File: config.mk
export PLATFORM = asap7
export DESIGN_NAME = alu_cmd_scheduler
export DESIGN_NICKNAME = d
export VERILOG_FILES = /design/src/rtl/alu_pkg.sv /design/src/rtl/rr_arbiter.sv /design/src/rtl/alu_cmd_scheduler.sv
export SDC_FILE = /design/constraint.sdc
export NUM_CORES = 1
export LEC_CHECK = 0
export BUFFER_PORTS_ARGS = -buffer_cell BUFx2_ASAP7_75t_R
export CORE_MARGIN = 0.5
export CORE_UTILIZATION = 57
export CORNER = BC
export DETAILED_ROUTE_END_ITERATION = 7
export GPL_TIMING_DRIVEN = 1
export MAX_ROUTING_LAYER = M5
export PLACE_DENSITY_LB_ADDON = 0.25
export REMOVE_ABC_BUFFERS = 1
export SLEW_MARGIN = 5
export SYNTH_ARGS = -nofsm -noshare
export SYNTH_HDL_FRONTEND = slang
export SYNTH_SLANG_ARGS = --single-unit
File: constraint.sdc
# times in ps, capacitances in fF
create_clock -name clk -period 700 [get_ports clk]
set_input_delay 70 -clock clk [delete_from_list [all_inputs] [get_ports clk]]
set_output_delay 70 -clock clk [all_outputs]
set_load 10 [all_outputs]
File: src/rtl/alu_pkg.sv
// Shared ALU command types and scheduler state encoding.
// Latency: none (types, constants and a helper function only).
// Backpressure: not applicable.
package alu_pkg;

    localparam int CMD_W = 12;

    // Opcodes this scheduler cares about; the ALU defines the remaining codes.
    typedef enum logic [2:0] {
        ADD = 3'b000,
        SUB = 3'b001,
        AND = 3'b011,
        CAS = 3'b111
    } op_t;

    typedef struct packed {
        op_t        op;
        logic [2:0] addr1;
        logic [2:0] addr2;
        logic [2:0] addr3;
    } alu_cmd_t;

    typedef enum logic [1:0] {
        ST_IDLE,
        ST_ISSUE,
        ST_WAIT,
        ST_RESP
    } sched_state_t;

    // Only compare-and-swap produces a meaningful compare flag.
    function automatic logic is_cas(input op_t op);
        return (op == CAS);
    endfunction

endpackage

File: src/rtl/rr_arbiter.sv
// Round-robin pick of one requester from a valid mask, starting at ptr and wrapping.
// Latency: purely combinational, grant in the same cycle as valid.
// Backpressure: none; with lock_en only requesters in lock_mask are eligible.
//  valid     : requesters with a pending command
//  ptr       : highest-priority index this cycle
//  lock_en   : restrict eligibility to lock_mask
//  lock_mask : one-hot lock owner
//  grant     : one-hot winner, grant_idx its index, grant_vld any winner
module rr_arbiter
    import alu_pkg::*;
#(
    parameter int N  = 4,
    parameter int IW = $clog2(N)
) (
    input  logic [N-1:0]  valid,
    input  logic [IW-1:0] ptr,
    input  logic          lock_en,
    input  logic [N-1:0]  lock_mask,
    output logic [N-1:0]  grant,
    output logic [IW-1:0] grant_idx,
    output logic          grant_vld
);

    logic [N-1:0] elig;
    int           pos;

    always_comb begin
        grant     = '0;
        grant_idx = '0;
        grant_vld = 1'b0;
        pos       = 0;
        elig      = lock_en ? (valid & lock_mask) : valid;
        // Scan ptr, ptr+1, ... with wrap; the first eligible requester wins.
        for (int i = 0; i < N; i++) begin
            pos = int'(ptr) + i;
            if (pos >= N) begin
                pos = pos - N;
            end
            if (!grant_vld && elig[pos[IW-1:0]]) begin
                grant_vld             = 1'b1;
                grant[pos[IW-1:0]]    = 1'b1;
                grant_idx             = pos[IW-1:0];
            end
        end
    end

endmodule

File: src/rtl/alu_cmd_scheduler.sv
// Shares one ALU among N_REQ requesters: round-robin accept, start pulse, wait done, respond.
// Latency: accept c0, alu_start c1, earliest done c2, rsp_valid c3; one command per 4 cycles.
// Backpressure: response held until rsp_ready; no new accept or start while waiting on it.
//  req_valid/req_lock/req_cmd/req_ready : requester side, req_ready is the accept pulse
//  alu_cmd/alu_start/alu_done/alu_result/alu_cas_ok : ALU side
//  rsp_valid/rsp_ready/rsp_id/rsp_result/rsp_cas_ok/rsp_timeout : response side
//  busy : scheduler not idle
module alu_cmd_scheduler
    import alu_pkg::*;
#(
    parameter int N_REQ       = 4,
    parameter int DATA_W      = 8,
    parameter int TIMEOUT_CYC = 1024
) (
    input  logic                     clk,
    input  logic                     rst,
    input  logic [N_REQ-1:0]         req_valid,
    input  logic [N_REQ-1:0]         req_lock,
    input  logic [N_REQ*CMD_W-1:0]   req_cmd,
    output logic [N_REQ-1:0]         req_ready,
    output logic [CMD_W-1:0]         alu_cmd,
    output logic                     alu_start,
    input  logic                     alu_done,
    input  logic [DATA_W-1:0]        alu_result,
    input  logic                     alu_cas_ok,
    output logic                     rsp_valid,
    input  logic                     rsp_ready,
    output logic [$clog2(N_REQ)-1:0] rsp_id,
    output logic [DATA_W-1:0]        rsp_result,
    output logic                     rsp_cas_ok,
    output logic                     rsp_timeout,
    output logic                     busy
);

    localparam int ID_W  = $clog2(N_REQ);
    localparam int CNT_W = $clog2(TIMEOUT_CYC);

    sched_state_t      state_q, state_d;
    alu_cmd_t          cmd_q, cmd_d;
    logic [ID_W-1:0]   id_q, id_d;
    logic [ID_W-1:0]   rr_ptr_q, rr_ptr_d;
    logic [ID_W-1:0]   lock_owner_q, lock_owner_d;
    logic              lock_q, lock_d;
    logic              lock_valid_q, lock_valid_d;
    logic              cas_q, cas_d;
    logic              timeout_q, timeout_d;
    logic [DATA_W-1:0] result_q, result_d;
    logic [CNT_W-1:0]  cnt_q, cnt_d;

    logic [N_REQ-1:0]  grant;
    logic [N_REQ-1:0]  lock_mask;
    logic [ID_W-1:0]   grant_idx;
    logic              grant_vld;
    logic [CMD_W-1:0]  cmd_sel;
    logic [N_REQ-1:0]  ready_c;

    always_comb begin
        lock_mask               = '0;
        lock_mask[lock_owner_q] = 1'b1;
    end

    rr_arbiter #(
        .N  (N_REQ),
        .IW (ID_W)
    ) u_arb (
        .valid     (req_valid),
        .ptr       (rr_ptr_q),
        .lock_en   (lock_valid_q),
        .lock_mask (lock_mask),
        .grant     (grant),
        .grant_idx (grant_idx),
        .grant_vld (grant_vld)
    );

    always_comb begin
        cmd_sel = '0;
        for (int i = 0; i < N_REQ; i++) begin
            if (grant[i]) begin
                cmd_sel = req_cmd[i*CMD_W +: CMD_W];
            end
        end
    end

    always_comb begin
        state_d      = state_q;
        cmd_d        = cmd_q;
        id_d         = id_q;
        rr_ptr_d     = rr_ptr_q;
        lock_owner_d = lock_owner_q;
        lock_d       = lock_q;
        lock_valid_d = lock_valid_q;
        cas_d        = cas_q;
        timeout_d    = timeout_q;
        result_d     = result_q;
        cnt_d        = cnt_q;
        ready_c      = '0;
        case (state_q)
            ST_IDLE: begin
                if (grant_vld) begin
                    ready_c = grant;
                    cmd_d   = alu_cmd_t'(cmd_sel);
                    id_d    = grant_idx;
                    lock_d  = req_lock[grant_idx];
                    state_d = ST_ISSUE;
                end
            end
            ST_ISSUE: begin
                cnt_d   = '0;
                state_d = ST_WAIT;
            end
            ST_WAIT: begin
                if (alu_done) begin
                    result_d  = alu_result;
                    cas_d     = alu_cas_ok && is_cas(cmd_q.op);
                    timeout_d = 1'b0;
                    state_d   = ST_RESP;
                end else if (cnt_q == CNT_W'(TIMEOUT_CYC - 1)) begin
                    // Abort: a hung ALU must not keep a lock owner pinned.
                    result_d     = '0;
                    cas_d        = 1'b0;
                    timeout_d    = 1'b1;
                    lock_valid_d = 1'b0;
                    state_d      = ST_RESP;
                end else begin
                    cnt_d = cnt_q + 1'b1;
                end
            end
            ST_RESP: begin
                if (rsp_ready) begin
                    state_d      = ST_IDLE;
                    rr_ptr_d     = (id_q == ID_W'(N_REQ - 1)) ? '0 : id_q + 1'b1;
                    lock_valid_d = lock_q && !timeout_q;
                    lock_owner_d = id_q;
                end
            end
            default: state_d = ST_IDLE;
        endcase
    end

    always_ff @(posedge clk or posedge rst) begin
        if (rst) begin
            state_q      <= ST_IDLE;
            cmd_q        <= '0;
            id_q         <= '0;
            rr_ptr_q     <= '0;
            lock_owner_q <= '0;
            lock_q       <= 1'b0;
            lock_valid_q <= 1'b0;
            cas_q        <= 1'b0;
            timeout_q    <= 1'b0;
            result_q     <= '0;
            cnt_q        <= '0;
        end else begin
            state_q      <= state_d;
            cmd_q        <= cmd_d;
            id_q         <= id_d;
            rr_ptr_q     <= rr_ptr_d;
            lock_owner_q <= lock_owner_d;
            lock_q       <= lock_d;
            lock_valid_q <= lock_valid_d;
            cas_q        <= cas_d;
            timeout_q    <= timeout_d;
            result_q     <= result_d;
            cnt_q        <= cnt_d;
        end
    end

    // The accept pulse is combinational from req_valid, so it is masked while
    // rst is high to keep every output at zero during reset.
    assign req_ready   = rst ? '0 : ready_c;
    assign alu_start   = (state_q == ST_ISSUE);
    assign alu_cmd     = (state_q == ST_ISSUE || state_q == ST_WAIT) ? cmd_q : '0;
    assign rsp_valid   = (state_q == ST_RESP);
    assign rsp_id      = rsp_valid ? id_q : '0;
    assign rsp_result  = rsp_valid ? result_q : '0;
    assign rsp_cas_ok  = rsp_valid && cas_q;
    assign rsp_timeout = rsp_valid && timeout_q;
    assign busy        = (state_q != ST_IDLE);

endmodule

# ---- Word-level counts from Yosys, hierarchy flattened
# Index checks and enable logic that the tools add are counted.
dict set report classes {
  n_reduce_logical 28
  mux 65
  n_bitwise 4
  n_lt_le_gt_ge 15
  n_eq_ne 12
  add_sub_neg 9
}
# cell count
set op_table {}
lappend op_table {{$mux 12} 5}
lappend op_table {{$mux 4} 8}
lappend op_table {{$mux 2} 14}
lappend op_table {{$mux 8} 3}
lappend op_table {{$mux 1} 20}
lappend op_table {{$mux 10} 2}
lappend op_table {{$pmux 10 s2} 1}
lappend op_table {{$lt 2x3->1 const B} 6}
lappend op_table {{$logic_and 1x1->1} 12}
lappend op_table {{$or 4x4->4} 3}
lappend op_table {{$add 10x1->10 const B} 1}
lappend op_table {{$bmux 1 s2} 5}
lappend op_table {{$demux 1 s2} 5}
lappend op_table {{$eq 10x10->1 const B} 1}
lappend op_table {{$ge 2x1->1 const B} 5}
lappend op_table {{$ge 3x3->1 const B} 3}
lappend op_table {{$ne 2x2->1 const B} 4}
lappend op_table {{$pmux 2 s4} 1}
lappend op_table {{$reduce_bool 2->1} 4}
lappend op_table {{$sub 2x1->2 const B} 4}
lappend op_table {{$add 2x2->3 const B} 2}
lappend op_table {{$eq 2x2->1 const B} 3}
lappend op_table {{$reduce_and 2->1} 3}
lappend op_table {{$reduce_and 3->1} 2}
lappend op_table {{13 further kinds} 16}
dict set report word_totals {
  word_cells 147
  register_bits 42
  output_inout_bits 31
}

# ---- Depth between registers and ports, before layout
# Gate-level depths: netlist of run 1.
dict set report depth {
  depth_word 22
  mapped_depth 10
}

# ---- Modules after synthesis
# A second synthesis of run 1 with hierarchy kept.
dict set report unflattened {
  cells_unflattened 353
  hier_area_um2 44.892
}
# module cells_each seq_area_each_um2 n_inst area_per_inst_um2
set by_module_without_submodules {}
lappend by_module_without_submodules {alu_cmd_scheduler 314 15.921 1 40.576}
lappend by_module_without_submodules {rr_arbiter 39 0.000 1 4.316}

# ---- Least setup slack after synthesis of run 1
# No wires, ideal clock.
dict set report synth_timing {
  path_type {input to output}
  from {input req_valid[2]}
  to {output req_ready[3]}
  cell_stages 8
  path_slack_ps 382.6
  n_path_buf 1
  arrival_time_ps 247.4
  required_time_ps 630.0
  path_cell_list {AND2x2 AO21x1 AOI221x1 AND3x2 AND4x1 OR4x1 BUFx6f AND2x2}
}
dict set report synth_between {
  elab_chain_cells 17
}
# element line
set synth_lines {}
lappend synth_lines {{start, declared} alu_cmd_scheduler.sv:17} ;# input logic [N_REQ-1:0] req_valid,
lappend synth_lines {{$and 4x4->4} rr_arbiter.sv:32} ;# elig = lock_en ? (valid & lock_mask) : valid;
lappend synth_lines {{$mux 4 (*)} rr_arbiter.sv:32}
lappend synth_lines {{$bmux 1 s2} rr_arbiter.sv:39} ;# if (!grant_vld && elig[pos[IW-1:0]]) begin
lappend synth_lines {{$mux 1 (implied by the code)} rr_arbiter.sv:39}
lappend synth_lines {{$mux 1} rr_arbiter.sv:39}
lappend synth_lines {{$logic_not 1->1} rr_arbiter.sv:39}
lappend synth_lines {{$logic_and 1x1->1} rr_arbiter.sv:39}
lappend synth_lines {{$mux 1} rr_arbiter.sv:39}
lappend synth_lines {{$logic_not 1->1} rr_arbiter.sv:39}
lappend synth_lines {{$logic_and 1x1->1} rr_arbiter.sv:39}
lappend synth_lines {{$mux 1} rr_arbiter.sv:39}
lappend synth_lines {{$logic_not 1->1} rr_arbiter.sv:39}
lappend synth_lines {{$logic_and 1x1->1} rr_arbiter.sv:39}
lappend synth_lines {{$mux 4 or $mux 1 (tied branches)} rr_arbiter.sv:39}
lappend synth_lines {{$mux 4 (*)} alu_cmd_scheduler.sv:99} ;# if (grant_vld) begin
lappend synth_lines {{$mux 4 (*)} alu_cmd_scheduler.sv:97} ;# case (state_q)
lappend synth_lines {{$mux 4 (*)} alu_cmd_scheduler.sv:170} ;# assign req_ready = rst ? '0 : ready_c;
lappend synth_lines {{end, declared} alu_cmd_scheduler.sv:20} ;# output logic [N_REQ-1:0] req_ready,
# Every way passes the cells marked *; elsewhere a longest branch is shown, timed or not. The select of a mux whose other input is x is not followed.

# ---- Final worst setup path of run 1
dict set report layout_timing {
  from {register rr_ptr_q[0]}
  to {output req_ready[3]}
}
dict set report layout_between {
  elab_chain_cells 17
}
# element line
set layout_lines {}
lappend layout_lines {{start, declared} alu_cmd_scheduler.sv:41} ;# logic [ID_W-1:0] rr_ptr_q, rr_ptr_d;
lappend layout_lines {{start signal, assigned} alu_cmd_scheduler.sv:157} ;# rr_ptr_q <= rr_ptr_d;
lappend layout_lines {{branches (longest 14 deep; another with $add 2x1->3)} --}
lappend layout_lines {{$mux 4 (*)} alu_cmd_scheduler.sv:99}
lappend layout_lines {{$mux 4 (*)} alu_cmd_scheduler.sv:97}
lappend layout_lines {{$mux 4 (*)} alu_cmd_scheduler.sv:170}
# Mark *: on every way between the ends. The select of a mux whose other input is x is not followed.

==> metrics.txt, run 1 <==
status=finished clean; # H-tree levels=2; Worst-Margin Slew=175 ps; Setup WS pre-CTS=329 ps; slowest stage cell, crit path=DFFASRHQNx1; Worst Setup End Kind=primary output; Initial Utilization=0.594; worst path cell trace=INVx2 > AND2x2 > AOI221x1 > AND3x2 > AND4x1 > OR4x1 > AND2x2 > BUFx2; commonest non-fill, non-tap cell in the layout=BUFx2; DRC viols=0; diodes inserted=0; global-route wire length before repair=1400 um; CTS-repair resized insts=0; Inst Count DP=501; crit-path max FO=15; sum of negative setup slack=0 ps; Crit path buffers/inverters=2; total CTS buffers=5; Worst VDD drop=0.00416 V; Sink Count=42; CTS Root Cell=BUFx2; Via density=7.05; PwrDens=14100 nW/um2; DRT Wirelength=876 um; worst hold path class=input pin to flop; Skew-Pair Late Insertion Delay=42 ps; top cell family by delay on the critical path=simple AND/OR/NAND/NOR gates; antenna-violating nets left=0; Critical Path Most Common Cell=AND2x2; number of synthesis warnings=1; die span in x=9.65 um; fmax=2360 MHz; clk slew on worst S/H paths=29 ps; Combinational Power Share=0.682; CP required=630 ps; CTS hold repair buffers=0; count of buffers from port buffering=99; P_sw=379 uW; Netlist cell types=36; skew final=4.59 ps; Final setup viols=0; Max transition margin=0.454; share of cells above drive strength 1=0.430; largest net degree at the start of global routing=45; row cnt=31; router iterations before antenna repair=4; Pins Over Slew Limit=0; Top Metal Used=M5; Die Y=9.65 um; Layout area overhead=23.8%; Worst Path Arrival=354 ps; syn avg cell area=0.135 um2; Clock Tree Buf Depth=2; Crit path largest cell delay=79 ps; switch share=0.510; DR WL M4=123 um; most frequent cells in the layout=105 x BUFx2, 42 x DFFASRHQNx1, 42 x TIEHIx1; Int Pwr=364 uW; Tot GR Track Use=0.153; TritonCTS clock tree=built; Setup WS post-layout=276 ps; leakage=26.2 nW; register area share after synthesis=0.373; Fin. Hold Viols=0; DRT M2 WL=292 um; Yosys reg bits=42; clock share of power=0.072; max-cap violation count=0; # IOs=100; die area=93.2 um2; Final nets=515; number of global-route vias before repair=3324; GPL Wtd Cong=0.564; synthesized area=42.7 um2; core box area=71.9 um2; Mapped Cells=316; share of power burned in registers=0.246; Routed WL per cell=1.72 um; RSZ-0062 raised after global routing=false; post-CTS setup buffers=0; Worst Setup Start Kind=flop; min Tclk post-route=424 ps; WS Path Type=flop to primary output; DR WL M3=416 um; Post-Layout Cell Count=509; Overflow after GRT=0; DRT iter0 DRCs=91; fin crit share=0.606; Final HPWL DP=672 um; via count=3587
## final timing paths
check | from | end | slack [ps] | depth (start not counted)
setup reg to reg | rr_ptr_q[0] | cmd_q[10] | 342 | 7
hold / removal | req_lock[2] | lock_q | 40 | 3
max in group asynchronous | rst | cmd_q[4] | 619 | 3
min in group asynchronous | rst | result_q[7] | 55 | 3
hold reg to reg | cnt_q[6] | cnt_q[6] | 40 | 1
setup / recovery | rr_ptr_q[0] | req_ready[3] | 276 | 8
## per-layer routing
metal,vias to the layer above,track usage
M1,1357,-
M2,1901,0.269
M3,273,0.237
M4,56,0.0304
M5,0,0.0373
M6,0,-
M7,-,-
## state kept, by name (all words and copies together), names as in the netlist
name          cells
result_q          8
rr_ptr_q          2
cmd_q            12
timeout_q         1
lock_owner_q      2
state_q           2
cnt_q            10
cas_q             1
id_q              2
lock_valid_q      1
lock_q            1
## cells in the mapped netlist (all sizes together)
cell       count  share of area
INV           32          0.033
DFFASRHQN     42           0.37
NAND3          1         0.0068
AO22           5          0.015
OA211          5          0.014
AOI211         3          0.012
OR2            2         0.0041
OA21          27          0.065
NAND2         23          0.048
AND2          32          0.067
OR5            2         0.0055
AND4           3         0.0072
OAI21          7          0.019
AOI221         5          0.024
XNOR2          1         0.0038
AO21          23          0.047
OAI22          1         0.0034
TIEHI          1         0.0010
AO221          9          0.031
AOI21          6          0.016
AND3          12          0.025
XOR2           1         0.0038
BUF           18          0.036
AO222          7          0.029
OR4            8          0.020
OR3            9          0.019
NOR2          20          0.041
AO32          11          0.030
## worst reg2reg max path, stage delays in order (launching register included)
cell	delay, ps
DFFASRHQNx1	79
INVx2	30
AO21x1	26
AOI221x1	30
AND3x2	38
AO21x1	83
AO221x1	41
OA21x2	18
## cell families (layout without fill, tap and decap cells)
| logic type | count (synthesis) | after routing | share of synthesized area |
|---|---|---|---|
| flip-flops | 42 | 42 | 0.373 |
| other | 1 | 42 | 0.00102 |
| buffers and inverters | 50 | 140 | 0.0693 |
| AND/OR/NAND/NOR | 112 | 112 | 0.244 |
| AO/OA/AOI/OAI | 109 | 109 | 0.306 |
| XOR/XNOR | 2 | 2 | 0.00751 |
## cell type report
type                       instances  area (um2)
clock buffer                       7       0.671
clock inverter                     1       0.102
fill                             386        19.0
inverter                          32        1.43
multi-input combinational        223        23.8
sequential                        42        15.9
tap                               62        1.81
tie                               42        1.84
timing repair buffer             100        7.30
## through the flow
stage	hold WS, ps	instance area [um2]	util	power [mW]
floorplan	37.9	43.0	-	0.610
global placement	39.5	52.1	0.724	0.685
detailed placement	39.9	52.1	0.724	0.689
CTS	39.5	52.8	0.735	0.742
global route	38.0	52.8	0.735	0.766
finish	40.2	52.8	0.735	0.743
## power groups by stage
stage                     Sequential (mW)  Clock (mW)  Combinational [mW]
after floorplan                     0.180           0               0.430
after global placement              0.184           0               0.500
after detailed placement            0.185           0               0.504
after CTS                           0.183      0.0539               0.505
after global routing                0.186      0.0565               0.524
final                               0.183      0.0534               0.507
Power figures use the tool's default switching activity.
==> run 2: changes to the inputs <==
--- a/config.mk
+++ b/config.mk
@@ -5,9 +5,10 @@
 export SDC_FILE = /design/constraint.sdc
 export NUM_CORES = 1
 export LEC_CHECK = 0
+export ABC_AREA = 1
 export BUFFER_PORTS_ARGS = -buffer_cell BUFx2_ASAP7_75t_R
 export CORE_MARGIN = 0.5
-export CORE_UTILIZATION = 57
+export CORE_UTILIZATION = 56
 export CORNER = BC
 export DETAILED_ROUTE_END_ITERATION = 7
 export GPL_TIMING_DRIVEN = 1
==> constraint.sdc (replaced) <==
# times in ps, capacitances in fF
create_clock -name clk -period 423 [get_ports clk]
set_input_delay 42.3 -clock clk [delete_from_list [all_inputs] [get_ports clk]]
set_output_delay 42.3 -clock clk [all_outputs]
set_load 10 [all_outputs]
==> metrics.txt, run 2 <==
post-CTS setup buffers=0 (unchanged); count of buffers from port buffering=99 (unchanged); number of global-route vias before repair=4067 (+22%); sum of negative setup slack=0 ps (unchanged); Final HPWL DP=876 um (+30%); Tot GR Track Use=0.146 (-0.00666); # H-tree levels=2 (unchanged); via count=4197 (+17%); DRC viols=0 (unchanged); Yosys top cell by area=DFFASRHQNx1; Routed WL per cell=1.65 um (-4.4%); die area=120 um2 (+28%); skew final=4.39 ps (-0.204 ps); Biggest register=cmd_q; Reg2Reg Setup Slack=116 ps (-226 ps); worst hold path class=input pin to asynchronous set/reset pin; CTS-repair resized insts=0 (unchanged); Skew-Pair Late Insertion Delay=41 ps (about the same); # IOs=100 (unchanged); CTS hold repair buffers=0 (unchanged); antenna-violating nets left=0 (unchanged); TritonCTS clock tree=built; Netlist cell types=36 (unchanged); Fin. Hold Viols=0 (unchanged); syn avg cell area=0.123 um2 (-8.8%); die span in x=10.9 um (+13%); Final setup viols=0 (unchanged); share of the synthesized area in the top cell type=0.288 (-0.0851); Via density=6.42 (-8.9%); min Tclk post-route=402 ps; ys async rst share=1.00 (unchanged); worst path cell trace=INVx4 > NOR2x2 > NOR2x2 > INVx4 > AOI21x1 > OAI21x1 > NOR3x1 > NOR2x1 > BUFx3 > NAND2x1 > AND3x1 > BUFx2; core box area=96.1 um2 (+34%); synthesized area=55.3 um2 (+30%); WS Path Type=flop to primary output; total CTS buffers=5 (unchanged); Reg area=15.9 um2 (unchanged); commonest non-fill, non-tap cell in the layout=BUFx2; Sink Count=42 (unchanged); RSZ-0062 raised after global routing=false; number of synthesis warnings=1 (unchanged); Worst-Margin Slew=118 ps (-56.6 ps); Worst Setup End Kind=primary output; slowest stage cell, crit path=DFFASRHQNx1; Inst Count DP=646 (+29%); CTS Root Cell=BUFx2; global-route wire length before repair=1810 um (+29%); GPL Wtd Cong=0.641 (+14%); fmax=2490 MHz; Crit path largest cell delay=79 ps (about the same); register area share after synthesis=0.288 (-0.0851); DRT Wirelength=1080 um (+23%); most frequent cells in the layout=105 x BUFx2, 83 x AOI21x1, 82 x INVx1; multi-input logic area=32.6 um2 (+37%); fin crit share=0.950; Yosys reg bits=42 (unchanged); number of flip-flops in the largest register=12 (unchanged); Die Y=10.9 um (+13%); diodes inserted=0 (unchanged); biggest regs=cmd_q (12), cnt_q (10), result_q (8); crit-path max FO=11 (-4); main area contributors after synthesis=DFFASRHQNx1 29%, AOI21x1 18%, INVx1 6.5%; PwrDens=22800 nW/um2 (+62%); CP required=381 ps (-249 ps); Worst Path Arrival=359 ps (+5 ps); clk slew on worst S/H paths=29 ps (about the same); share of cells above drive strength 1=0.328 (-0.101); row cnt=36 (+16%); status=finished clean; Initial Utilization=0.576 (-0.0181); top-count cell post-synth=AOI21x1; largest net degree at the start of global routing=38 (-16%); Post-Layout Cell Count=654 (+28%); Layout area overhead=17.3%; top cells by count, synth=83 x AOI21x1, 82 x INVx1, 42 x DFFASRHQNx1; leakage=32.4 nW (+24%); Pins Over Slew Limit=0 (unchanged); router iterations before antenna repair=3 (-1); Most used DFF post-synth=DFFASRHQNx1; Clock Tree Buf Depth=2 (unchanged); max-cap violation count=0 (unchanged); Mapped Cells=449 (+42%); Max transition margin=0.631 (+0.177); Overflow after GRT=0 (unchanged); Fillers=523 (+35%); Final nets=650 (+26%); DRT iter0 DRCs=66 (-27%); Worst VDD drop=0.00626 V (+50%); Worst Setup Start Kind=flop
## run 2: worst max-delay path: cells and delay by family (launching register included)
family                 cells  cell delay, ps
buffers and inverters      4              87
AO/OA/AOI/OAI              2              43
flip-flops                 1              79
AND/OR/NAND/NOR            6             104
## run 2: cells by family (layout without fill, tap and decap cells)
group / Yosys count / count (layout) / share of synthesized area
flip-flops: 42 / 42 / 0.288
AND/OR/NAND/NOR: 154 / 154 / 0.294
buffers and inverters: 109 / 201 / 0.122
other: 1 / 42 / 0.000791
XOR/XNOR: 4 / 4 / 0.0116
AO/OA/AOI/OAI: 139 / 139 / 0.284
## run 2: routing by layer
metal / up-vias / GRT usage / wire length, um / part of all wire
M1: 1648 / - / - / -
M2: 2239 / 0.261 / 404 / 0.38
M3: 272 / 0.237 / 545 / 0.51
M4: 38 / 0.0266 / 103 / 0.096
M5: 0 / 0.0203 / 23 / 0.021
M6: 0 / - / 0 / 0
M7: - / - / 0 / 0
## run 2: layout make-up
| type | instances | share of cell area |
|---|---|---|
| sequential | 42 | 0.245 |
| inverter | 90 | 0.0654 |
| tap | 72 | 0.0324 |
| clock inverter | 2 | 0.00247 |
| clock buffer | 6 | 0.00674 |
| timing repair buffer | 103 | 0.117 |
| tie | 42 | 0.0283 |
| multi-input combinational | 297 | 0.503 |
## run 2: path summary, 6_finish.rpt
| kind | startpoint | end | depth (start not counted) |
|---|---|---|---|
| min in group clk | req_cmd[43] | cmd_q[7] | 3 |
| hold reg to reg | cnt_q[3] | cnt_q[3] | 1 |
| max in group asynchronous | rst | result_q[1] | 3 |
| setup / recovery | rr_ptr_q[0] | req_ready[1] | 12 |
| hold / removal | rst | cmd_q[8] | 2 |
| setup reg to reg | rr_ptr_q[0] | cmd_q[4] | 12 |
## run 2: power by group
group          internal (mW)  switching [mW]  total (mW)
logic                  0.363           0.749        1.11
clock network         0.0221          0.0524      0.0745
registers              0.222          0.0677       0.289
## run 2: stage by stage
step	worst slack [ps]	hold slack (ps)	cell area (um2)	utilization	power [mW]
3_5_place_dp	72.8	37.7	64.3	0.669	1.40
5_1_grt	9.65	7.29	64.9	0.675	1.53
2_1_floorplan	40.4	36.2	54.6	-	1.25
3_3_place_gp	78.3	37.2	64.3	0.669	1.39
6_report	21.3	8.79	64.9	0.675	1.48
4_1_cts	22.2	8.65	64.9	0.675	1.48
==> run 3: changes to the inputs <==
--- a/config.mk
+++ b/config.mk
@@ -10,11 +10,11 @@
 export CORE_MARGIN = 0.5
 export CORE_UTILIZATION = 56
 export CORNER = BC
+export CTS_CLUSTER_DIAMETER = 15
 export DETAILED_ROUTE_END_ITERATION = 7
 export GPL_TIMING_DRIVEN = 1
 export MAX_ROUTING_LAYER = M5
 export PLACE_DENSITY_LB_ADDON = 0.25
-export REMOVE_ABC_BUFFERS = 1
 export SLEW_MARGIN = 5
 export SYNTH_ARGS = -nofsm -noshare
 export SYNTH_HDL_FRONTEND = slang
==> metrics.txt, run 3 (synthesized netlist as in run 2, its figures left out) <==
router iterations before antenna repair=4 (+1); count of buffers from port buffering=99 (unchanged); via count=4123 (-1.8%); number of flip-flops in the largest register=12 (unchanged); Sink Count=42 (unchanged); sum of negative setup slack=0 ps (unchanged); commonest non-fill, non-tap cell in the layout=BUFx2; Int Pwr=628 uW (+3.5%); DRT iter0 DRCs=90 (+36%); Worst-Margin Slew=118 ps (-0.329 ps); global-route wire length before repair=1810 um (+0.39%); Crit path largest cell delay=83 ps (+4 ps); clk slew on worst S/H paths=31 ps (+2 ps); Crit path buffers/inverters=3 (-1); DR WL M4=95 um (-7.8%); die area=120 um2 (unchanged); worst hold path class=input pin to asynchronous set/reset pin; CTS hold repair buffers=0 (unchanged); PwrDens=22900 nW/um2 (+0.75%); Initial Utilization=0.576 (unchanged); Setup WS post-layout=17.4 ps (-3.82 ps); Pins Over Slew Limit=0 (unchanged); fin crit share=0.959 (+0.00902); DR WL M3=532 um (-2.4%); TritonCTS clock tree=built; biggest regs=cmd_q (12), cnt_q (10), result_q (8); crit-path max FO=11 (unchanged); Max transition margin=0.632 (+0.00103); CTS Root Cell=BUFx2; status=finished clean; share of power burned in registers=0.191 (-0.005); core box area=96.1 um2 (unchanged); Final HPWL DP=876 um (about the same); Final Power=1.49 mW (+1.2%); # IOs=100 (unchanged); leakage=32.7 nW (+0.84%); share of cells above drive strength 1=0.328 (unchanged); Post-Layout Cell Count=654 (unchanged); Fin. Hold Viols=0 (unchanged); Via density=6.30 (-1.8%); Inst Count DP=645 (-0.15%); Final nets=650 (unchanged); most frequent cells in the layout=104 x BUFx2, 83 x AOI21x1, 82 x INVx1; Critical Path Most Common Cell=NOR2x2; Skew-Pair Late Insertion Delay=42 ps (about the same); total CTS buffers=5 (unchanged); worst path cell trace=INVx8 > NOR2x2 > NOR2x2 > INVx4 > AOI21x1 > OAI21x1 > NOR3x1 > NOR2x1 > NAND2x1 > AND3x1 > BUFx2; Worst Path Arrival=363 ps (+4 ps); Layout area overhead=17.8%; Setup WS pre-CTS=57.4 ps (-15.4 ps); top cell family by delay on the critical path=simple AND/OR/NAND/NOR gates; GPL Wtd Cong=0.619 (-3.6%); Tot GR Track Use=0.147 (+0.00110); largest net degree at the start of global routing=40 (+5.3%); Clock Tree Buf Depth=2 (unchanged); die span in x=10.9 um (unchanged); DRT Wirelength=1060 um (-1.7%); CTS-repair resized insts=0 (unchanged); slowest stage cell, crit path=DFFASRHQNx1; antenna-violating nets left=0 (unchanged); DRT M2 WL=407 um (+0.74%); diodes inserted=0 (unchanged); CP required=381 ps (about the same); max-cap violation count=0 (unchanged); Die Y=10.9 um (unchanged); RSZ-0062 raised after global routing=false; min Tclk post-route=406 ps (+3.82 ps); Biggest register=cmd_q; Worst Setup Start Kind=flop; DRC viols=0 (unchanged); hold slack=3.88 ps (-4.91 ps); number of global-route vias before repair=3991 (-1.9%); Overflow after GRT=0 (unchanged); WS Path Type=flop to primary output; row cnt=36 (unchanged); Worst Setup End Kind=primary output; P_sw=865 uW (-0.49%); Worst VDD drop=0.00743 V (+19%); Combinational Power Share=0.745 (-0.009); # H-tree levels=2 (unchanged); Final setup viols=0 (unchanged); skew final=4.99 ps (+0.601 ps); fmax=2470 MHz (-0.94%); Routed WL per cell=1.62 um (-1.7%); switch share=0.579 (-0.00960); clock share of power=0.064 (+0.014)
run 3: changes by cell type in the layout (fill, tap and decap cells not counted):
cell | previous run | this run
BUFx2 | 105 | 104
BUFx8 | 0 | 1
INVx3 | 2 | 1
BUFx12 | 0 | 1
run 3: final timing paths:
check,end,slack (ps),start,cells past startpoint
max in group asynchronous,id_q[0],347,rst,3
worst max-delay path,req_ready[1],17,rr_ptr_q[1],11
worst max register to register,cmd_q[8],118,rr_ptr_q[1],11
worst min register to register,cnt_q[3],38,cnt_q[3],1
worst min-delay path,cmd_q[6],4,rst,2
min in group clk,cmd_q[4],12,req_cmd[40],3
run 3: power by group through the flow:
stage	Combinational (mW)	Sequential (mW)	Clock [mW]
finish	1.11	0.286	0.0961
global route	1.15	0.290	0.101
CTS	1.11	0.289	0.0967
detailed placement	1.10	0.293	0
global placement	1.09	0.292	0
floorplan	1.06	0.263	0
run 3: through the flow:
step | utilization | area (um2)
finish | 0.678 | 65.1
global route | 0.678 | 65.1
CTS | 0.677 | 65.1
detailed placement | 0.668 | 64.2
global placement | 0.668 | 64.2
floorplan | - | 57.1
run 3: what timing repair did:
item                       in CTS  in global routing
hold endpoints to repair        0                  0
setup buffers                   0                  1
setup endpoints to repair       0                  1
run 3: cell type report:
| cell class | count | area [um2] |
|---|---|---|
| clock inverters | 1 | 0.0875 |
| repair buffers | 103 | 7.57 |
| well taps | 72 | 2.10 |
| flip-flops and latches | 42 | 15.9 |
| tie cells | 42 | 1.84 |
| clock buffers | 7 | 0.773 |
| multi-input cells | 297 | 32.6 |
| inverters | 90 | 4.24 |
| fillers | 540 | 30.9 |
run 3: metal layers:
layer	global-route usage	vias up	share of wire
M7	-	-	0
M6	-	0	0
M5	0.0224	0	0.022
M4	0.0256	33	0.090
M3	0.230	241	0.50
M2	0.274	2201	0.38
M1	-	1648	-
